**src/rtl/disp_mux4.sv**
```systemverilog
// Four-digit common-anode display multiplexer. Input patterns are shadowed at frame boundaries.
// Optional anti-ghosting blanking gap at the start of each slot: define DISP_MUX4_BLANK_GAP_EN.
module disp_mux4 #(
  parameter int REFRESH_BITS = 18,
  parameter int GAP_BITS     = 4
) (
  input  logic       clk,
  input  logic       reset,
  input  logic [7:0] in0,
  input  logic [7:0] in1,
  input  logic [7:0] in2,
  input  logic [7:0] in3,
  input  logic [3:0] en,
  output logic [3:0] an,
  output logic [7:0] sseg,
  output logic       frame_tick
);

  localparam int SLOT_BITS = REFRESH_BITS - 2;
  localparam logic [REFRESH_BITS-1:0] Q_ONE = 1;

`ifdef DISP_MUX4_BLANK_GAP_EN
  localparam bit GAP_ON = 1'b1;
`else
  localparam bit GAP_ON = 1'b0;
`endif

  logic [REFRESH_BITS-1:0] q;
  logic                    q_max;
  logic [1:0]              sel;
  logic [SLOT_BITS-1:0]    slot_pos;
  logic                    in_gap;
  logic [7:0]              sh0, sh1, sh2, sh3;
  logic [3:0]              en_sh;
  logic [7:0]              sh_sel;
  logic [3:0]              an_nxt;
  logic [7:0]              sseg_nxt;

  assign q_max    = &q;
  assign sel      = q[REFRESH_BITS-1:REFRESH_BITS-2];
  assign slot_pos = q[SLOT_BITS-1:0];
  // Gap covers the first 2^GAP_BITS clocks of the slot; only honoured when GAP_ON.
  assign in_gap   = (slot_pos >> GAP_BITS) == '0;

  always_comb begin
    sh_sel   = 8'hFF;
    an_nxt   = 4'b1111;
    sseg_nxt = 8'hFF;
    case (sel)
      2'd0:    sh_sel = sh0;
      2'd1:    sh_sel = sh1;
      2'd2:    sh_sel = sh2;
      default: sh_sel = sh3;
    endcase
    if (en_sh[sel] && !(GAP_ON && in_gap)) begin
      an_nxt   = ~(4'b0001 << sel);
      sseg_nxt = sh_sel;
    end
  end

  always_ff @(posedge clk) begin
    if (reset) begin
      q          <= '0;
      sh0        <= 8'hFF;
      sh1        <= 8'hFF;
      sh2        <= 8'hFF;
      sh3        <= 8'hFF;
      en_sh      <= 4'b0000;
      an         <= 4'b1111;
      sseg       <= 8'hFF;
      frame_tick <= 1'b0;
    end else begin
      q          <= q + Q_ONE;
      frame_tick <= q_max;
      an         <= an_nxt;
      sseg       <= sseg_nxt;
      // Outputs above still use the old shadows on this edge; new ones take effect from q == 0.
      if (q_max) begin
        sh0   <= in0;
        sh1   <= in1;
        sh2   <= in2;
        sh3   <= in3;
        en_sh <= en;
      end
    end
  end

endmodule

```
**config.mk**
```make
export PLATFORM = asap7
export DESIGN_NAME = disp_mux4
export DESIGN_NICKNAME = d
export VERILOG_FILES = /design/src/rtl/disp_mux4.sv
export SDC_FILE = /design/constraint.sdc
export NUM_CORES = 1
export LEC_CHECK = 0
export ABC_AREA = 1
export BUFFER_PORTS_ARGS = -buffer_cell BUFx4_ASAP7_75t_R
export CAP_MARGIN = 10
export CORE_MARGIN = 1
export CORE_UTILIZATION = 41
export CORNER = BC
export CTS_CLUSTER_SIZE = 24
export DETAILED_ROUTE_END_ITERATION = 7
export PLACE_DENSITY = 0.72
export SLEW_MARGIN = 20
export SYNTH_ARGS = -nofsm -noshare
export SYNTH_HDL_FRONTEND = slang
export SYNTH_SLANG_ARGS = --single-unit
```
**constraint.sdc**
```tcl
# times in ps, capacitances in fF
create_clock -name clk -period 180 [get_ports clk]
set_clock_uncertainty 5 [all_clocks]
set_input_delay 27 -clock clk [delete_from_list [all_inputs] [get_ports clk]]
set_output_delay 27 -clock clk [all_outputs]
set_load 5 [all_outputs]
```
==> results_dict.tcl, run 1 <==
set metrics [dict create \
    status "completed" \
    critical_path.max_fanout 10 \
    final_max_slew_violation_count 0 \
    place.detailed.instances 526 \
    die_height_um 12.8 \
    mostFrequentLayoutCell "DFFHQNx1_ASAP7_75t_R" \
    yosys_warnings 1 \
    io_pins 51 \
    drt_drc_violations_left 0 \
    syn_avg_cell_area_um2 0.126 \
    cp-start-kind "flop" \
    m3_wirelength_um 411 \
    port-buffer-count 50 \
    layout-drive-gt1-share_pct 34.3 \
    period_share_pct 98.6 \
    finalSetupTns_ps 0 \
    max-vdd-ir-drop_mv 9.17 \
    clock.fmax_mhz 5630 \
    wl_um 838 \
    rsz0062_at_grt "true" \
    total_via_count_after_detailed_routing 3289 \
    timing.critical_path.required_ps 213 \
    grt_remaining_overflow 0 \
    synth_compound_gate_area_share_pct 24.7 \
    timing.critical_path.from "q[2]$_SDFF_PP0_" \
    synth_fa_ha_area_share_pct 0 \
    gp_routability_congestion 0.523 \
    p_per_area_nw_per_um2 19100 \
    synthesis.instances 376 \
    maxSlewHeadroom_pct 87.4 \
    cts-htree-levels 3 \
    fin_hold_ws_ps 4.05 \
    layout_common_cells "DFFHQNx1_ASAP7_75t_R (66), INVx1_ASAP7_75t_R (61), BUFx4_ASAP7_75t_R (59)" \
    clk_root_buffer_cell "BUFx4_ASAP7_75t_R" \
    final_hold_viol_count 0 \
    worst_slew_pin_slew_ps 40.2 \
    yosys_register_bits 67 \
    slowest_stage "DFFHQNx1_ASAP7_75t_R" \
    number_of_buffers_created_by_cts 9 \
    post_synthesis_share_of_cell_area_spent_on_xor_and_xnor_gates_pct 0 \
    crit_path_max_incr_delay_ps 46 \
    mappedNetlistNets 414 \
    cp.arrival_ps 210 \
    min-delay-start "en[2]" \
    clock-sinks 67 \
    syn_to_final_growth_pct 33.0 \
    source_to_sink_clock_delay_at_the_later_pin_of_the_worst_skew_pair_ps 47 \
    floorplan.initialDensity_pct 42.2 \
    final.min_clock_period_ps 178 \
    via_count_of_the_first_global_routing_pass 3343 \
    nNetsFinal 538 \
    die_area_um2 163 \
    hpwlAfterDp_um 645 \
    hold_removal_path_class "primary input to flop" \
    proportion_of_synthesized_chip_area_in_sequential_cells_pct 41.1 \
    grt_pass1_wl_mm 1.42 \
    dr.first_iter.drc_count 81 \
    ys_types 23 \
    path_clk_slew_ps 18 \
    insertedDiodeCount 0 \
    track_usage_pct 6.62 \
    max_cap_viol_count 0 \
    setup_viol 0 \
    post_layout_nonfiller_instances 583 \
    mean_routed_wirelength_per_cell_um 1.44 \
    criticalPathCategory "flop to flop" \
    ant_nets 0 \
    cp-end-kind "flop" \
    slack_of_the_worst_reg_to_reg_path_ps 2 \
    path_cells "NOR2x2 -> NAND2x2 -> NOR3x2 -> NAND3x2 -> BUFx6f -> NOR2x1 -> OAI21x1" \
    wl_m4_um 59 \
    cts.path.max_buffers 2 \
    tritoncts "done" \
    post_synth_and_or_nand_nor_area_fraction_pct 24.0 \
    pin_count_of_the_biggest_net_entering_global_routing 20 \
    synth.cell_area_um2 47.5 \
    row_count 39 \
    route.detailed.vias_per_inst 5.64 \
    floorplan.core_area_um2 113 \
    combinational_family_with_the_most_area_after_synthesis "compound AO/OA/AOI/OAI gates" \
    p_leak_uw 0.0425 \
    regToRegStartpoint "q[2]$_SDFF_PP0_" \
    route.layer.m2.wl_um 337 \
    chipWidth_um 12.8 \
    detail_route.first_pass.iterations 4 \
]
[cells in the mapped netlist (all sizes together)]
cell type | n | area, µm²
OAI21 | 36 | 4.20
OR4 | 1 | 0.102
BUF | 19 | 2.04
OA21 | 4 | 0.408
AND2 | 4 | 0.350
NAND2 | 44 | 4.02
INV | 64 | 2.80
AOI22 | 3 | 0.437
AOI221 | 1 | 0.204
AO22 | 7 | 0.919
AO21 | 16 | 1.40
DFFHQN | 67 | 19.5
NOR2 | 60 | 5.48
NOR3 | 1 | 0.160
AND3 | 11 | 0.962
AOI21 | 36 | 4.20
NAND3 | 2 | 0.321
[power breakdown]
| part | switching (µW) | internal (µW) |
|---|---|---|
| registers | 2.00 | 559 |
| clock network | 220 | 350 |
| logic | 29.9 | 47.5 |
[stage by stage]
stage	cell area [µm²]	power, µW	utilization [%]	setup slack, ps
2_1_floorplan	47.7	605	-	-20.8
3_3_place_gp	57.0	643	50.7	1.43
3_5_place_dp	57.0	643	50.7	-0.288
4_1_cts	62.2	1210	55.3	1.68
5_1_grt	63.2	1230	56.2	-4.16
6_report	63.2	1210	56.2	2.43
[critical path: cells and delay by family (launching register included)]
kind                   cells  cell delay [ps]
and+or+nand+nor            5               82
DFF                        1               46
buffers and inverters      1               21
AOI/OAI and AO/OA          1                9
[path summary, 6_finish.rpt]
path | endpoint | cells past startpoint
worst max register to register | sh2[6]$_SDFFE_PP1P_ | 7
worst max-delay path | sh2[6]$_SDFFE_PP1P_ | 7
worst min-delay path | en_sh[2]$_SDFFE_PP0P_ | 4
worst min register to register | sseg[6]$_SDFF_PP1_ | 3
[area by class of cell]
class                   instances  area (µm²)
fillers                       575        49.4
multi-input cells             226        23.7
inverters                      64        2.84
repair buffers                132        12.4
clock buffers                  14        2.29
flip-flops and latches         67        19.6
clock inverters                 2       0.204
well taps                      78        2.27
[registers in the layout (all words and copies together), names as in the netlist]
| signal | cells |
|---|---|
| an | 4 |
| sh2 | 8 |
| q | 18 |
| sseg | 8 |
| sh0 | 8 |
| sh3 | 8 |
| en_sh | 4 |
| frame_tick | 1 |
| sh1 | 8 |
[timing repair]
item                       in CTS  in global routing
setup buffers                   0                  3
setup endpoints to repair       0                 39
hold buffers                   37                  0
gates resized for setup         0                 14
hold endpoints to repair       37                  0
[cell families after synthesis]
| family | Yosys count |
|---|---|
| AND/OR/NAND/NOR | 123 |
| AO/OA/AOI/OAI | 103 |
| buffers and inverters | 83 |
| flip-flops | 67 |
[metal layers]
layer | GRT usage [%] | share of wire (%) | vias to the layer above
M1 | - | - | 1425
M5 | 2.21 | 3.5 | 0
M7 | 0 | 0 | -
M2 | 14.8 | 40 | 1719
M4 | 2.50 | 7.0 | 31
M3 | 12.9 | 49 | 114
M6 | 0 | 0 | 0
No activity file was read; power rests on OpenSTA's default activity.
==> inputs of run 2 (changes only) <==
ABC_AREA = unset   (was 1)
GPL_ROUTABILITY_DRIVEN = 1   (was unset)
PLACE_DENSITY = 0.73   (was 0.72)
==> results_dict.tcl, run 2 <==
set metrics [dict create \
    synthArstFlopShare_pct 0 \
    floorplan.core_area_um2 95.0 \
    synth_flop_cell "DFFHQNx1_ASAP7_75t_R" \
    insertedDiodeCount 0 \
    die_height_um 11.8 \
    route.layer.m2.wl_um 301 \
    p_per_area_nw_per_um2 19500 \
    m3_wirelength_um 338 \
    dr.first_iter.drc_count 78 \
    final_max_slew_violation_count 0 \
    source_to_sink_clock_delay_at_the_later_pin_of_the_worst_skew_pair_ps 46 \
    synth_largest_area_cell "DFFHQNx1_ASAP7_75t_R" \
    critical_path.max_fanout 10 \
    slowest_stage "DFFHQNx2_ASAP7_75t_R" \
    hold_removal_path_class "primary input to flop" \
    crit_path_max_incr_delay_ps 47 \
    filler_cell_count 441 \
    maxSlewHeadroom_pct 78.7 \
    pin_count_of_the_biggest_net_entering_global_routing 30 \
    p_leak_uw 0.0390 \
    port-buffer-count 50 \
    tritoncts "done" \
    cts-htree-levels 3 \
    failed_checks "setup timing" \
    critPathTopFamily "simple AND/OR/NAND/NOR gates" \
    floorplan.initialDensity_pct 41.5 \
    yosys-top-cells-area "DFFHQNx1_ASAP7_75t_R (50%), OA22x2_ASAP7_75t_R (12%), INVx1_ASAP7_75t_R (6.2%), OA211x2_ASAP7_75t_R (5.6%), NAND2x1_ASAP7_75t_R (5.5%)" \
    criticalPathCategory "flop to flop" \
    die_area_um2 139 \
    final.min_clock_period_ps 186 \
    nNetsFinal 449 \
    post-route-worst-setup-slack_ps -5.72 \
    drt_drc_violations_left 0 \
    final_hold_viol_count 0 \
    route.detailed.vias_per_inst 5.79 \
    max-vdd-ir-drop_mv 5.38 \
    proportion_of_synthesized_chip_area_in_sequential_cells_pct 49.5 \
    clk_root_buffer_cell "BUFx2_ASAP7_75t_R" \
    clock.fmax_mhz 5380 \
    gp_routability_congestion 0.521 \
    clock-sinks 67 \
    syn_avg_cell_area_um2 0.140 \
    cp.arrival_ps 227 \
    row_count 36 \
    period_share_pct 103 \
    yosys_register_bits 67 \
    largest_reg_flops 18 \
    slack_of_the_worst_reg_to_reg_path_ps -6 \
    post-synth-top-area-fraction_pct 49.5 \
    timing.critical_path.required_ps 221 \
    setup_viol 35 \
    grt_pass1_wl_mm 1.21 \
    worst_slew_pin_slew_ps 68.3 \
    top_register "q" \
    fin_hold_ws_ps 2.85 \
    wl_um 735 \
    max_cap_viol_count 0 \
    mean_routed_wirelength_per_cell_um 1.51 \
    rsz0062_at_grt "true" \
    path_clk_slew_ps 25 \
    grt_remaining_overflow 0 \
    layout-drive-gt1-share_pct 52.6 \
    mappedNetlistNets 319 \
    hpwlAfterDp_um 509 \
    ys_types 26 \
    total_via_count_after_detailed_routing 2825 \
    io_pins 51 \
    critical_path_buf_inv_count 1 \
    path_cells "OR4x2 -> OR2x2 -> OR4x2 -> BUFx3 -> OA22x2" \
    cp-start-kind "flop" \
    wl_m4_um 59 \
    status "complete, but fails checks" \
    chipWidth_um 11.8 \
    ant_nets 0 \
    post_synth_most_frequent_cells "DFFHQNx1_ASAP7_75t_R (67), INVx1_ASAP7_75t_R (56), OA22x2_ASAP7_75t_R (32)" \
    mostFrequentLayoutCell "DFFHQNx1_ASAP7_75t_R" \
    via_count_of_the_first_global_routing_pass 2817 \
    detail_route.first_pass.iterations 4 \
    number_of_buffers_created_by_cts 9 \
    yosys_warnings 1 \
    finalSetupTns_ps -129 \
    cp_common_cell "OR4x2_ASAP7_75t_R" \
    cts.path.max_buffers 2 \
    layout_common_cells "DFFHQNx1_ASAP7_75t_R (65), INVx1_ASAP7_75t_R (55), BUFx4_ASAP7_75t_R (50)" \
    syn_to_final_growth_pct 37.5 \
    cp-end-kind "flop" \
    synthesis.instances 281 \
    track_usage_pct 6.81 \
    synth.cell_area_um2 39.5 \
    post-synth-top-count-cell "DFFHQNx1_ASAP7_75t_R" \
]
## run 2: cell families (layout without fill, tap and decap cells)
group | count (synthesis) | in the layout | synth area share, %
and+or+nand+nor | 74 | 74 | 16.9
buffers and inverters | 72 | 207 | 10.2
DFF | 67 | 67 | 49.5
AOI/OAI and AO/OA | 66 | 66 | 22.5
xor gates and xnor gates | 2 | 2 | 0.813
## run 2: per-layer routing
layer | part of all wire, % | track usage [%] | up-vias
M1 | - | - | 1208
M7 | 0 | 0 | -
M3 | 46 | 12.7 | 125
M6 | 0 | 0 | 0
M2 | 41 | 15.1 | 1461
M4 | 8.0 | 2.62 | 31
M5 | 4.8 | 3.28 | 0
## run 2: through the flow
step	setup WS, ps	utilization (%)	std cells	area, µm²	power (µW)
after floorplan	-19.2	-	281	39.5	601
after global placement	-10.3	51.0	422	48.5	636
after detailed placement	-11.3	51.0	422	48.5	636
after CTS	-4.21	56.8	485	53.9	1060
after global routing	-10.8	57.1	488	54.3	1080
final	-5.72	57.1	488	54.3	1060
## run 2: final cells by class
cell class	count	area, µm²	share of cell area (%)
clock buffers	12	1.40	2.58
multi-input cells	142	15.9	29.3
inverters	56	2.48	4.57
well taps	72	2.10	3.87
flip-flops and latches	67	19.6	36.1
clock inverters	4	0.350	0.645
repair buffers	135	12.5	23.0
## run 2: what timing repair did
| item | CTS | global route |
|---|---|---|
| pin swaps | 3 | 7 |
| endpoints found under the setup margin | 41 | 41 |
| setup buffers | 8 | 3 |
| endpoints found under the hold margin | 38 | 0 |
| cloned | 1 | 1 |
| resized for setup | 4 | 3 |
| hold buffers | 38 | 0 |
## run 2: worst paths after layout
kind	from	end	cells past startpoint
max	q[0]$_SDFF_PP0_	sh1[1]$_SDFFE_PP1P_	5
min	en[3]	en_sh[3]$_SDFFE_PP0P_	4
max reg2reg	q[0]$_SDFF_PP0_	sh1[1]$_SDFFE_PP1P_	5
min reg2reg	en_sh[2]$_SDFFE_PP0P_	en_sh[2]$_SDFFE_PP0P_	1
## run 2: power breakdown
part / leakage (µW) / switching, µW / internal, µW
logic: 0.0283 / 24.6 / 52.3
clock network: 0.00138 / 218 / 200
registers: 0.00930 / 1.63 / 558
total: 0.0390 / 244 / 811
## run 2: worst reg2reg max path, stage by stage, from the launching register on
cell and delay [ps]:
DFFHQNx2_ASAP7_75t_R 47, OR4x2_ASAP7_75t_R 31, OR2x2_ASAP7_75t_R 19, OR4x2_ASAP7_75t_R 39, BUFx3_ASAP7_75t_R 24, OA22x2_ASAP7_75t_R 21
